===== config.mk =====
export PLATFORM = asap7
export DESIGN_NAME = prog_loader_flat
export DESIGN_NICKNAME = d
export VERILOG_FILES = /design/src/rtl/prog_loader_if.sv /design/src/rtl/prog_loader.sv /design/src/flat_wrapper.sv
export SDC_FILE = /design/constraint.sdc
export NUM_CORES = 1
export LEC_CHECK = 0
export ABC_CLOCK_PERIOD_IN_PS = 425
export BUFFER_PORTS_ARGS = -buffer_cell BUFx2_ASAP7_75t_R
export CAP_MARGIN = 20
export CORE_ASPECT_RATIO = 1.5
export CORE_MARGIN = 0.75
export CORE_UTILIZATION = 30
export CORNER = TC
export CTS_CLUSTER_SIZE = 24
export DETAILED_ROUTE_END_ITERATION = 7
export PLACE_DENSITY = 0.57
export SLEW_MARGIN = 25
export SYNTH_ARGS = -nofsm -noshare
export SYNTH_HDL_FRONTEND = slang
export SYNTH_SLANG_ARGS = --single-unit

===== constraint.sdc =====
# times in ps, capacitances in fF
create_clock -name CLK -period 425 [get_ports CLK]
set_input_delay 42.5 -clock CLK [delete_from_list [all_inputs] [get_ports CLK]]
set_output_delay 42.5 -clock CLK [all_outputs]
set_load 2 [all_outputs]

===== src/rtl/prog_loader_if.sv =====
// Byte-stream input and word-write memory port of the program loader.
// master: the loader (consumes bytes, drives writes); slave: receiver/memory side.
interface prog_loader_if #(
    parameter int ADDR_WIDTH = 17,
    parameter int WORD_BYTES = 4
);
    logic [7:0]              rx_data;
    logic                    rx_valid;
    logic [ADDR_WIDTH-1:0]   mem_addr;
    logic [8*WORD_BYTES-1:0] mem_data;
    logic                    mem_we;

    modport master (
        input  rx_data, rx_valid,
        output mem_addr, mem_data, mem_we
    );

    modport slave (
        output rx_data, rx_valid,
        input  mem_addr, mem_data, mem_we
    );
endinterface


===== src/rtl/prog_loader.sv =====
// UART-fed loader: 4-byte word-count header, then payload assembled into words and written out.
// Optional trailing XOR checksum byte when PROG_LOADER_CHECKSUM_EN is defined.
module prog_loader #(
    parameter int ADDR_WIDTH = 17,
    parameter int WORD_BYTES = 4,
    parameter bit BIG_ENDIAN = 1'b0
) (
    input  logic                CLK,
    input  logic                RST_N,
    input  logic                start,
    prog_loader_if.master       bus,
    output logic                busy,
    output logic                done,
    output logic                error,
    output logic [ADDR_WIDTH:0] word_count
);
    localparam int WORD_W = 8 * WORD_BYTES;
    localparam int LANE_W = (WORD_BYTES > 1) ? $clog2(WORD_BYTES) : 1;
    localparam logic [LANE_W-1:0] LAST_LANE = LANE_W'(WORD_BYTES - 1);
    localparam logic [32:0] MAX_WORDS = 33'd1 << ADDR_WIDTH;

`ifdef PROG_LOADER_CHECKSUM_EN
    typedef enum logic [2:0] {IDLE, HEADER, PAYLOAD, CHECK, DONE} state_t;
`else
    typedef enum logic [2:0] {IDLE, HEADER, PAYLOAD, DONE} state_t;
`endif

    state_t                 state_q, state_d;
    logic [1:0]             hdr_cnt_q, hdr_cnt_d;
    logic [31:0]            len_q, len_d;
    logic [LANE_W-1:0]      lane_q, lane_d;
    logic [WORD_W-1:0]      buf_q, buf_d;
    logic [ADDR_WIDTH-1:0]  addr_q, addr_d;
    logic [WORD_W-1:0]      data_q, data_d;
    logic                   we_q, we_d;
    logic                   busy_q, busy_d;
    logic                   done_q, done_d;
    logic                   error_q, error_d;
    logic [ADDR_WIDTH:0]    wc_q, wc_d;
`ifdef PROG_LOADER_CHECKSUM_EN
    logic [7:0]             sum_q, sum_d;
`endif

    logic [LANE_W-1:0]      lane_sel;
    logic [ADDR_WIDTH:0]    next_count;
    logic [31:0]            hdr_len;

    always_comb begin
        state_d    = state_q;
        hdr_cnt_d  = hdr_cnt_q;
        len_d      = len_q;
        lane_d     = lane_q;
        buf_d      = buf_q;
        addr_d     = addr_q;
        data_d     = data_q;
        we_d       = 1'b0;
        busy_d     = busy_q;
        done_d     = done_q;
        error_d    = error_q;
        wc_d       = wc_q;
`ifdef PROG_LOADER_CHECKSUM_EN
        sum_d      = sum_q;
`endif
        lane_sel   = BIG_ENDIAN ? (LAST_LANE - lane_q) : lane_q;
        next_count = wc_q + 1'b1;
        hdr_len    = BIG_ENDIAN ? {len_q[23:0], bus.rx_data} : {bus.rx_data, len_q[31:8]};

        case (state_q)
            IDLE, DONE: begin
                // busy still high in DONE means the session just ended: publish done now
                if (busy_q) begin
                    done_d = 1'b1;
                    busy_d = 1'b0;
                end else if (start) begin
                    state_d   = HEADER;
                    busy_d    = 1'b1;
                    done_d    = 1'b0;
                    error_d   = 1'b0;
                    wc_d      = '0;
                    hdr_cnt_d = '0;
                    lane_d    = '0;
                    len_d     = '0;
`ifdef PROG_LOADER_CHECKSUM_EN
                    sum_d     = '0;
`endif
                end
            end
            HEADER: begin
                if (bus.rx_valid) begin
                    len_d     = hdr_len;
                    hdr_cnt_d = hdr_cnt_q + 2'd1;
                    if (hdr_cnt_q == 2'd3) begin
                        if (hdr_len == 32'd0) begin
                            state_d = DONE;
                        end else if ({1'b0, hdr_len} > MAX_WORDS) begin
                            state_d = DONE;
                            error_d = 1'b1;
                        end else begin
                            state_d = PAYLOAD;
                        end
                    end
                end
            end
            PAYLOAD: begin
                if (bus.rx_valid) begin
                    for (int k = 0; k < WORD_BYTES; k++) begin
                        if (LANE_W'(k) == lane_sel) buf_d[8*k +: 8] = bus.rx_data;
                    end
`ifdef PROG_LOADER_CHECKSUM_EN
                    sum_d = sum_q ^ bus.rx_data;
`endif
                    if (lane_q == LAST_LANE) begin
                        lane_d = '0;
                        data_d = buf_d;
                        addr_d = wc_q[ADDR_WIDTH-1:0];
                        we_d   = 1'b1;
                        wc_d   = next_count;
                        if (next_count == len_q[ADDR_WIDTH:0]) begin
`ifdef PROG_LOADER_CHECKSUM_EN
                            state_d = CHECK;
`else
                            state_d = DONE;
`endif
                        end
                    end else begin
                        lane_d = lane_q + 1'b1;
                    end
                end
            end
`ifdef PROG_LOADER_CHECKSUM_EN
            CHECK: begin
                if (bus.rx_valid) begin
                    error_d = (bus.rx_data != sum_q);
                    done_d  = 1'b1;
                    busy_d  = 1'b0;
                    state_d = DONE;
                end
            end
`endif
            default: state_d = IDLE;
        endcase
    end

    always_ff @(posedge CLK or negedge RST_N) begin
        if (!RST_N) begin
            state_q   <= IDLE;
            hdr_cnt_q <= '0;
            len_q     <= '0;
            lane_q    <= '0;
            buf_q     <= '0;
            addr_q    <= '0;
            data_q    <= '0;
            we_q      <= 1'b0;
            busy_q    <= 1'b0;
            done_q    <= 1'b0;
            error_q   <= 1'b0;
            wc_q      <= '0;
`ifdef PROG_LOADER_CHECKSUM_EN
            sum_q     <= '0;
`endif
        end else begin
            state_q   <= state_d;
            hdr_cnt_q <= hdr_cnt_d;
            len_q     <= len_d;
            lane_q    <= lane_d;
            buf_q     <= buf_d;
            addr_q    <= addr_d;
            data_q    <= data_d;
            we_q      <= we_d;
            busy_q    <= busy_d;
            done_q    <= done_d;
            error_q   <= error_d;
            wc_q      <= wc_d;
`ifdef PROG_LOADER_CHECKSUM_EN
            sum_q     <= sum_d;
`endif
        end
    end

    assign bus.mem_addr = addr_q;
    assign bus.mem_data = data_q;
    assign bus.mem_we   = we_q;
    assign busy         = busy_q;
    assign done         = done_q;
    assign error        = error_q;
    assign word_count   = wc_q;
endmodule


===== src/flat_wrapper.sv =====
// flat-port wrapper written by rule: the top's interface ports become plain ports
module prog_loader_flat 
#(
    parameter int ADDR_WIDTH = 17,
    parameter int WORD_BYTES = 4,
    parameter bit BIG_ENDIAN = 1'b0
)
  (CLK, RST_N, start, busy, done, error, word_count, bus_rx_data, bus_rx_valid, bus_mem_addr, bus_mem_data, bus_mem_we);
  prog_loader_if #(.ADDR_WIDTH(ADDR_WIDTH), .WORD_BYTES(WORD_BYTES)) bus_i ();
  input  logic CLK;
  input  logic RST_N;
  input  logic start;
  output logic busy;
  output logic done;
  output logic error;
  output logic [ADDR_WIDTH:0] word_count;
  input wire logic [$bits(bus_i.rx_data)-1:0] bus_rx_data;
  input wire logic [$bits(bus_i.rx_valid)-1:0] bus_rx_valid;
  output wire logic [$bits(bus_i.mem_addr)-1:0] bus_mem_addr;
  output wire logic [$bits(bus_i.mem_data)-1:0] bus_mem_data;
  output wire logic [$bits(bus_i.mem_we)-1:0] bus_mem_we;
  assign bus_i.rx_data = bus_rx_data;
  assign bus_i.rx_valid = bus_rx_valid;
  assign bus_mem_addr = bus_i.mem_addr;
  assign bus_mem_data = bus_i.mem_data;
  assign bus_mem_we = bus_i.mem_we;
  prog_loader #(.ADDR_WIDTH(ADDR_WIDTH), .WORD_BYTES(WORD_BYTES), .BIG_ENDIAN(BIG_ENDIAN)) u_core (.CLK(CLK), .RST_N(RST_N), .start(start), .bus(bus_i), .busy(busy), .done(done), .error(error), .word_count(word_count));
endmodule

==> flow_metrics.py, run 1 <==
metrics = {
    "cells_and_area": {
        "post-route-util_pct": 37.5,
        "n_antenna_cell": 0,
        "layout.nets": 878,
        "area_growth_syn_to_layout_pct": 24.3,
        "drive_gt1_share_pct": 28.4,
    },
    "route": {
        "routedWlPerCell_microns": 1.96,
        "ant_nets": 0,
        "dr.pass1.iters": 4,
        "vias": 6539,
        "finalWirelength_mm": 2.03,
        "via_per_inst": 6.29,
        "wl_m3_mm": 1.10,
        "wl_m2_microns": 736,
        "drt_iter0_drc": 117,
        "wl_m4_microns": 124,
        "drc": 0,
    },
    "floorplan": {
        "num_rows": 81,
        "core_sq_um": 320,
        "dieArea_sq_um": 379,
        "initial_utilization_pct": 30.2,
        "io_pins": 83,
        "dieWidth_microns": 16.1,
        "fp.dieH_microns": 23.5,
    },
    "clocking": {
        "cts_tree": "built",
        "cts_max_path_buffers": 2,
        "cts-root-buf": "BUFx8",
        "cts_setup_buffers": 0,
        "worstSkewPairLatency_ps": 81,
        "clk_pin_slew_ps": 12,
        "cts_htree_levels": 4,
        "cts_buffers": 17,
        "cts_num_sinks": 133,
    },
    "setup_path": {
        "crit_chain": "OR4x2 > OR4x1 > BUFx3 > OR5x1 > OA211x2 > AND5x1 > AND5x1 > OA211x2",
        "start_kind": "flip-flop",
        "crit_fanout": 8,
        "cp_slowest_cell": "OR4x2",
        "cp.arrival_ps": 461,
        "crit_type": "flip-flop to flip-flop",
        "slowest_delay_ps": 62,
        "crit_path_end_kind": "flip-flop",
        "cp.required_ps": 493,
    },
    "synthesis": {
        "synth_top_area_cell": "DFFASRHQNx1",
        "synth_top_area_share_pct": 52.2,
        "avgSynthCellArea_sq_um": 0.150,
        "synth_area_sq_um": 96.5,
        "ys.flop_type": "DFFASRHQNx1",
        "yosysSeqAreaShare_pct": 52.2,
        "netlist_top_cells_count": "DFFASRHQNx1 (133), INVx1 (91), NAND2x1 (72)",
        "ys_types": 33,
        "yosysWarnings": 1,
        "ys_top_cells_by_area": "DFFASRHQNx1 (52%), OA21x2 (6.8%), NAND2x1 (6.5%)",
        "ys_ff_latch": 133,
        "netlist_instances": 642,
        "ys_async_sr_fraction_pct": 100,
        "yosysMostFrequentCell": "DFFASRHQNx1",
    },
    "power": {
        "power_density_nw_per_um2": 12700,
        "netSwitchingPower_uw": 471,
        "pwr-share-seq_pct": 37.7,
        "power_frac_clock_pct": 32.1,
        "comb_power_share_pct": 30.2,
        "total_power_mw": 1.52,
        "intPower_mw": 1.05,
        "p_sw_share_pct": 31.0,
        "p_leak_nw": 92.9,
        "ir_drop_mv": 5.08,
    },
    "outcome": {
        "outcome": "finished clean",
    },
    "timing": {
        "skew_ps": 8.08,
        "relSlewSlack_pct": 52.5,
        "hold_viol": 0,
        "rsz0062_at_grt": "no",
        "fin_setup_tns_ps": 0,
        "setup_viol": 0,
        "finalCritPeriodShare_pct": 92.4,
        "max_freq_mhz": 2550,
        "drv_slew": 0,
        "tightestPinTransition_ps": 152,
        "finalCriticalPeriod_ps": 393,
    },
    "placement": {
        "gp_congestion": 0.542,
        "place_hpwl_mm": 1.45,
        "port_buffers": 82,
    },
    "grt": {
        "grt_max_degree": 77,
        "grt_pass1_vias": 5986,
        "grt_overflow": 0,
        "grt_first_pass_wirelength_mm": 3.22,
        "grt_usage_pct": 6.76,
    },
    "worst_hold_path": {
        "hp-class": "primary input to flip-flop",
    },
    "job": {
        "maxCapViolCount": 0,
    },
}
cells by family after synthesis:
logic type,count (synthesis),share of synthesized area (%)
flops,133,52.2
other cells,1,0.0453
xor+xnor,25,4.17
compound gates,170,18.9
simple gates,180,17.1
buf+inv,133,7.55
area by class of cell:
type	count	area [sq um]
sequential	133	50.4
inverter	91	4.01
fill	1558	200
tap	162	4.72
timing repair buffer	115	9.30
multi-input combinational	375	38.8
clock buffer	24	6.39
clock inverter	6	0.510
tie	133	5.82
cell usage in the layout, fill, tap and decap left out, types with 5 or more instances in the layout:
cell,instances
INVx1,90
AO21x1,30
TIEHIx1,133
OAI22x1,5
AO32x1,8
OR3x1,38
OR4x1,7
OAI21x1,43
BUFx3,21
XNOR2x2,23
AOI21x1,12
AND4x1,8
DFFASRHQNx1,133
BUFx16f,16
NOR2x1,18
OA21x2,64
AND3x1,18
NAND2x1,72
BUFx2,91
power groups by stage:
stage                     logic, mW  registers, mW  clock network, mW
after floorplan               0.333          0.573                  0
after CTS                     0.463          0.573              0.494
after global placement        0.457          0.578                  0
after detailed placement      0.460          0.579                  0
after global routing          0.485          0.580              0.507
final                         0.459          0.572              0.488
sequential cells by signal (all words and copies together), names as in the netlist:
| signal | cells |
|---|---|
| u_core.busy | 1 |
| u_core.done | 1 |
| u_core.len_q | 32 |
| u_core.error | 1 |
| u_core.bus.mem_addr | 17 |
| u_core.hdr_cnt_q | 2 |
| u_core.state_q | 2 |
| u_core.bus.mem_we | 1 |
| u_core.lane_q | 2 |
| u_core.buf_q | 24 |
| u_core.word_count | 18 |
| u_core.bus.mem_data | 32 |
critical path, delay by kind of cell, from the launching register on:
kind | cells | cell delay, ps
AOI/OAI and AO/OA | 2 | 68
buffers and inverters | 1 | 35
DFF | 1 | 59
and+or+nand+nor | 5 | 216
final timing paths:
check | from | endpoint | slack (ps) | cells past startpoint
max | u_core.word_count[6]$_DFFE_PN0P_ | u_core.state_q[0]$_DFFE_PN0P_ | 32 | 8
min reg2reg | u_core.bus.mem_data[29]$_DFFE_PN0P_ | u_core.bus.mem_data[29]$_DFFE_PN0P_ | 56 | 1
min in group asynchronous | RST_N | u_core.bus.mem_data[12]$_DFFE_PN0P_ | 11 | 3
max in group asynchronous | RST_N | u_core.len_q[8]$_DFFE_PN0P_ | 271 | 5
min | bus_rx_data[2] | u_core.buf_q[2]$_DFFE_PN0P_ | 3 | 2
max reg2reg | u_core.word_count[6]$_DFFE_PN0P_ | u_core.state_q[0]$_DFFE_PN0P_ | 32 | 8
per-layer routing:
layer	track usage, %	up-vias	part of all wire (%)
M1	-	2427	-
M6	0	0	0
M2	14.1	3725	36
M4	1.78	84	6.1
M7	0	-	0
M3	14.6	303	54
M5	2.50	0	3.7
repair_timing:
action | in CTS | in global routing
hold buffers | 7 | 1
endpoints found under the hold margin | 21 | 15
endpoints found under the setup margin | 0 | 0
resized for setup | 0 | 0
metrics by stage:
stage | std cells | cell area (sq um) | hold WS (ps) | setup slack [ps]
4_1_cts | 1037 | 119 | 0.676 | 36.9
3_3_place_gp | 1000 | 112 | 56.6 | 44.3
3_5_place_dp | 1000 | 112 | 57.0 | 42.1
5_1_grt | 1039 | 120 | 1.00 | 23.6
6_report | 1039 | 120 | 3.34 | 32.3
2_1_floorplan | 774 | 102 | 21.3 | 32.2
(Power assumes the default switching activity.)
==> run 2, diff against run 1 <==
- CORE_MARGIN: 0.75 -> 1.5
- PLACE_DENSITY: 0.57 -> not set
- PLACE_DENSITY_LB_ADDON: not set -> 0.3
==> run 2 against run 1 <==
Effect of this change: sequential power hardly changed; critical path type unchanged; critical endpoint unchanged; final cell count down 0.19%; core utilization up 0.51 points; register-to-register slack is essentially flat; flip-flop and latch count unchanged; clock power about the same; combinational power is essentially flat; count of clock-buffer cells in the layout is 1 lower; non-clock buffer count is 1 higher.
==> flow_metrics.py, run 2 (synthesis results as in run 1) <==
metrics = {
    "grt": {
        "grt_first_pass_wirelength_mm": 3.20,
        "grt_usage_pct": 5.87,
        "grt_pass1_vias": 5768,
        "grt_max_degree": 77,
        "grt_overflow": 0,
    },
    "floorplan": {
        "fp.dieH_microns": 25.0,
        "dieArea_sq_um": 441,
        "initial_utilization_pct": 30.6,
        "core_sq_um": 315,
        "num_rows": 80,
        "io_pins": 83,
        "dieWidth_microns": 17.6,
    },
    "power": {
        "netSwitchingPower_uw": 469,
        "p_sw_share_pct": 31.0,
        "power_density_nw_per_um2": 12700,
        "ir_drop_mv": 4.73,
        "p_leak_nw": 92.4,
        "power_frac_clock_pct": 32.0,
        "intPower_mw": 1.05,
        "comb_power_share_pct": 30.3,
        "pwr-share-seq_pct": 37.7,
    },
    "setup_path": {
        "crit_path_end_kind": "flip-flop",
        "cp-startpoint": "u_core.word_count[4]$_DFFE_PN0P_",
        "crit_chain": "OR4x2 > OR4x1 > BUFx3 > OR5x1 > OA211x2 > AND5x1 > AND5x1 > OA211x2",
        "r2r_start": "u_core.word_count[4]$_DFFE_PN0P_",
        "crit_type": "flip-flop to flip-flop",
        "slowest_delay_ps": 61,
        "r2r_slack_ps": 33,
        "reg2reg_to": "u_core.state_q[0]$_DFFE_PN0P_",
        "r2r_cells": 8,
        "cp_slowest_cell": "OR4x2",
        "crit_fanout": 8,
        "cp.arrival_ps": 458,
        "cp.required_ps": 491,
        "start_kind": "flip-flop",
    },
    "timing": {
        "finalCritPeriodShare_pct": 92.3,
        "skew_ps": 10.9,
        "setup_viol": 0,
        "fin_setup_tns_ps": 0,
        "max_freq_mhz": 2550,
        "finalCriticalPeriod_ps": 392,
        "drv_slew": 0,
        "hold_viol": 0,
        "relSlewSlack_pct": 38.9,
        "tightestPinTransition_ps": 196,
        "rsz0062_at_grt": "no",
    },
    "cells_and_area": {
        "n_antenna_cell": 0,
        "final_area_sq_um": 120,
        "drive_gt1_share_pct": 28.4,
        "fillers": 1538,
        "final_cell_mix": "DFFASRHQNx1 (133), TIEHIx1 (133), BUFx2 (94)",
        "regArea_sq_um": 50.4,
        "layout.nets": 879,
        "area_growth_syn_to_layout_pct": 23.9,
        "multi_input_area_sq_um": 38.8,
        "post-route-util_pct": 38.0,
    },
    "clocking": {
        "worstSkewPairLatency_ps": 82,
        "cts_max_path_buffers": 2,
        "cts_tree": "built",
        "cts_setup_buffers": 0,
        "cts_num_sinks": 133,
        "cts-root-buf": "BUFx8",
        "cts_htree_levels": 4,
        "post_cts_resized": 0,
        "cts_buffers": 17,
        "clk_pin_slew_ps": 12,
    },
    "route": {
        "routedWlPerCell_microns": 2.01,
        "via_per_inst": 6.29,
        "dr.pass1.iters": 3,
        "ant_nets": 0,
        "vias": 6520,
        "drt_iter0_drc": 143,
        "drc": 0,
        "finalWirelength_mm": 2.08,
    },
    "job": {
        "maxCapViolCount": 0,
    },
    "placement": {
        "port_buffers": 82,
        "placed_cell_area_sq_um": 112,
        "place_hpwl_mm": 1.49,
        "gp_congestion": 0.531,
    },
    "worst_hold_path": {
        "hp-class": "primary input to asynchronous set/reset pin",
    },
    "outcome": {
        "outcome": "finished clean",
    },
}
-- run 2: cell types whose count changed in the layout (fill, tap and decap cells not counted) --
cell	delta
BUFx10	+1
BUFx2	+3
BUFx24	-1
BUFx3	-3
INVx4	-1
INVx5	+1
-- run 2: timing repair --
item | in CTS | in global routing
setup endpoints to repair | 0 | 0
hold buffers | 8 | 4
hold endpoints to repair | 41 | 13
-- run 2: power groups by stage --
stage          clock (mW)  sequential (mW)  combinational, mW
2_1_floorplan           0            0.573              0.333
3_3_place_gp            0            0.578              0.463
3_5_place_dp            0            0.579              0.463
4_1_cts             0.491            0.573              0.467
5_1_grt             0.504            0.578              0.489
6_report            0.485            0.571              0.459
-- run 2: through the flow --
step | power (mW) | hold slack [ps] | instances | setup slack [ps]
2_1_floorplan | 0.905 | 21.3 | 774 | 32.2
3_3_place_gp | 1.04 | 56.4 | 996 | 45.5
3_5_place_dp | 1.04 | 57.0 | 996 | 42.3
4_1_cts | 1.53 | 0.248 | 1033 | 34.9
5_1_grt | 1.57 | 7.61 | 1037 | 28.5
6_report | 1.51 | 1.21 | 1037 | 32.7
-- run 2: worst max path at each step --
stage                                         end  slack, ps  cells after the start
floorplan           u_core.state_q[0]$_DFFE_PN0P_         32                      8
global placement    u_core.state_q[0]$_DFFE_PN0P_         46                      8
global route        u_core.state_q[0]$_DFFE_PN0P_         29                      8
detailed placement  u_core.state_q[0]$_DFFE_PN0P_         42                      8
finish              u_core.state_q[0]$_DFFE_PN0P_         33                      8
CTS                 u_core.state_q[0]$_DFFE_PN0P_         35                      8
-- run 2: final cells by class --
class                           instances  share of cell area, %
Sequential cell                       133                   42.2
Multi-Input combinational cell        375                   32.4
Timing Repair Buffer                  116                   7.61
Clock buffer                           23                   5.28
Tie cell                              133                   4.86
Tap cell                              160                   3.90
Inverter                               91                   3.35
Clock inverter                          6                  0.439
-- run 2: layer usage --
layer	global-route usage [%]	routed length (microns)	up-vias
M1	-	-	2427
M2	12.4	778	3739
M3	12.4	1080	288
M4	1.87	147	66
M5	1.91	74	0
M6	0	0	0
M7	0	0	-
-- run 2: critical path: cells and delay by family (launching register included) --
| kind | cells | cell delay, ps |
|---|---|---|
| simple gates | 5 | 214 |
| compound gates | 2 | 67 |
| flops | 1 | 61 |
| buf+inv | 1 | 35 |
==> run 3, diff against run 2 <==
- GPL_TIMING_DRIVEN: not set -> 0
==> run 3 against run 2 <==
Effect of this change: power rose by 0.56%; first-iteration DRC count fell by 38%; final cell count rose by 3.1%; highest routed layer unchanged; critical endpoint unchanged; hold slack improved by 1.0 ps; critical path type unchanged; cell area rose by 2.2%.
==> flow_metrics.py, run 3 (synthesis results as in run 1) <==
metrics = {
    "outcome": {
        "outcome": "finished clean",
    },
    "clocking": {
        "post_cts_resized": 0,
        "cts_max_path_buffers": 2,
        "worstSkewPairLatency_ps": 82,
        "cts_tree": "built",
        "cts_buffers": 17,
        "cts_htree_levels": 4,
        "clk_pin_slew_ps": 12,
        "cts_num_sinks": 133,
        "cts-root-buf": "BUFx8",
    },
    "cells_and_area": {
        "layout.nets": 910,
        "fillers": 1567,
        "final_cell_mix": "DFFASRHQNx1 (133), TIEHIx1 (133), BUFx2 (131)",
        "n_antenna_cell": 0,
        "drive_gt1_share_pct": 30.8,
        "final_area_sq_um": 122,
        "area_growth_syn_to_layout_pct": 26.7,
    },
    "timing": {
        "hold_viol": 0,
        "tightestPinTransition_ps": 104,
        "setup_viol": 0,
        "holdWs_ps": 2.22,
        "relSlewSlack_pct": 67.6,
        "skew_ps": 9.96,
        "fin_setup_tns_ps": 0,
        "rsz0062_at_grt": "no",
        "drv_slew": 0,
        "finalCriticalPeriod_ps": 418,
        "finalCritPeriodShare_pct": 98.5,
        "max_freq_mhz": 2390,
    },
    "route": {
        "finalWirelength_mm": 2.22,
        "ant_nets": 0,
        "wl_m3_mm": 1.20,
        "via_per_inst": 6.22,
        "routedWlPerCell_microns": 2.08,
        "drt_iter0_drc": 88,
        "wl_m4_microns": 146,
        "wl_m2_microns": 792,
        "vias": 6654,
        "drc": 0,
        "dr.pass1.iters": 4,
    },
    "grt": {
        "grt_overflow": 0,
        "grt_usage_pct": 6.29,
        "m3_usage_pct": 13.8,
        "grt_first_pass_wirelength_mm": 3.41,
        "busiest_layer": "M3",
        "grt_max_degree": 45,
        "grtUsagem4_pct": 1.91,
        "grt_pass1_vias": 6086,
        "grt_use_m2_pct": 12.8,
    },
    "floorplan": {
        "dieArea_sq_um": 441,
        "io_pins": 83,
        "dieWidth_microns": 17.6,
        "fp.dieH_microns": 25.0,
        "initial_utilization_pct": 30.6,
        "num_rows": 80,
        "core_sq_um": 315,
    },
    "power": {
        "comb_power_share_pct": 31.1,
        "power_density_nw_per_um2": 12500,
        "p_leak_nw": 96.5,
        "pwr-share-seq_pct": 37.6,
        "p_sw_share_pct": 31.6,
        "total_power_mw": 1.52,
        "power_frac_clock_pct": 31.3,
        "intPower_mw": 1.04,
        "netSwitchingPower_uw": 481,
        "ir_drop_mv": 5.62,
    },
    "placement": {
        "place_hpwl_mm": 1.64,
        "gp_congestion": 0.537,
        "placed_cell_area_sq_um": 114,
        "port_buffers": 82,
    },
    "job": {
        "maxCapViolCount": 0,
    },
    "setup_path": {
        "crit_chain": "OR4x2 > OR4x1 > BUFx6f > OR3x1 > OR4x1 > XNOR2x1 > AND5x1 > OA211x2",
        "start_kind": "flip-flop",
        "r2r_start": "u_core.word_count[4]$_DFFE_PN0P_",
        "cp.arrival_ps": 477,
        "cp.required_ps": 483,
        "path_common_cell": "OR4x1",
        "crit_type": "flip-flop to flip-flop",
        "crit_path_end_kind": "flip-flop",
        "slowest_delay_ps": 77,
        "cp_slowest_cell": "DFFASRHQNx1",
        "crit_fanout": 9,
        "cp-startpoint": "u_core.word_count[4]$_DFFE_PN0P_",
    },
    "worst_hold_path": {
        "hold_start": "bus_rx_data[4]",
        "hp-class": "primary input to flip-flop",
    },
}
==> run 3: worst max-delay path: cells and delay by family, from the launching register on <==
family	cells	cell delay, ps
DFF	1	77
AOI/OAI and AO/OA	1	31
xor gates and xnor gates	1	16
buffers and inverters	1	25
and+or+nand+nor	5	241
==> run 3: power groups by stage <==
stage / Sequential [mW] / Combinational (mW) / Clock (mW)
2_1_floorplan: 0.573 / 0.333 / 0
3_3_place_gp: 0.582 / 0.465 / 0
3_5_place_dp: 0.581 / 0.470 / 0
4_1_cts: 0.573 / 0.477 / 0.483
5_1_grt: 0.579 / 0.505 / 0.495
6_report: 0.572 / 0.474 / 0.477
==> run 3: repair_timing <==
item,4_1_cts,5_1_grt
setup buffers,2,6
hold buffers,11,1
setup endpoints to repair,1,1
pin swaps,0,3
hold endpoints to repair,33,1
==> run 3: through the flow <==
| stage | utilization, % | cells | worst slack, ps |
|---|---|---|---|
| final | 38.8 | 1069 | 6.50 |
| after global routing | 38.8 | 1069 | 0.904 |
| after CTS | 38.6 | 1062 | 1.14 |
| after detailed placement | 36.2 | 1019 | -2.14 |
| after global placement | 35.9 | 1016 | -5.23 |
| after floorplan | - | 774 | 32.2 |
==> run 3: path summary, 6_finish.rpt <==
kind,slack (ps),to,cells after the start
min reg2reg,53,u_core.len_q[18]$_DFFE_PN0P_,1
max in group asynchronous,325,u_core.bus.mem_data[4]$_DFFE_PN0P_,5
min,2,u_core.buf_q[12]$_DFFE_PN0P_,2
min in group asynchronous,8,u_core.word_count[0]$_DFFE_PN0P_,4
max,7,u_core.state_q[0]$_DFFE_PN0P_,8
max reg2reg,7,u_core.state_q[0]$_DFFE_PN0P_,8
==> run 3: per-layer routing <==
metal / vias up / part of all wire [%]
M7: - / 0
M6: 0 / 0
M5: 0 / 3.6
M4: 75 / 6.6
M3: 289 / 54
M2: 3799 / 36
M1: 2491 / -
==> run 3: final cells by class <==
type | instances | area [sq um] | area share, %
well taps | 160 | 4.67 | 3.81
multi-input cells | 375 | 38.8 | 31.7
clock buffers | 23 | 6.08 | 4.97
inverters | 91 | 3.98 | 3.25
repair buffers | 105 | 8.68 | 7.09
clock inverters | 7 | 0.583 | 0.477
tie cells | 133 | 5.82 | 4.76
flip-flops and latches | 133 | 50.4 | 41.2
plain buffers | 42 | 3.31 | 2.71
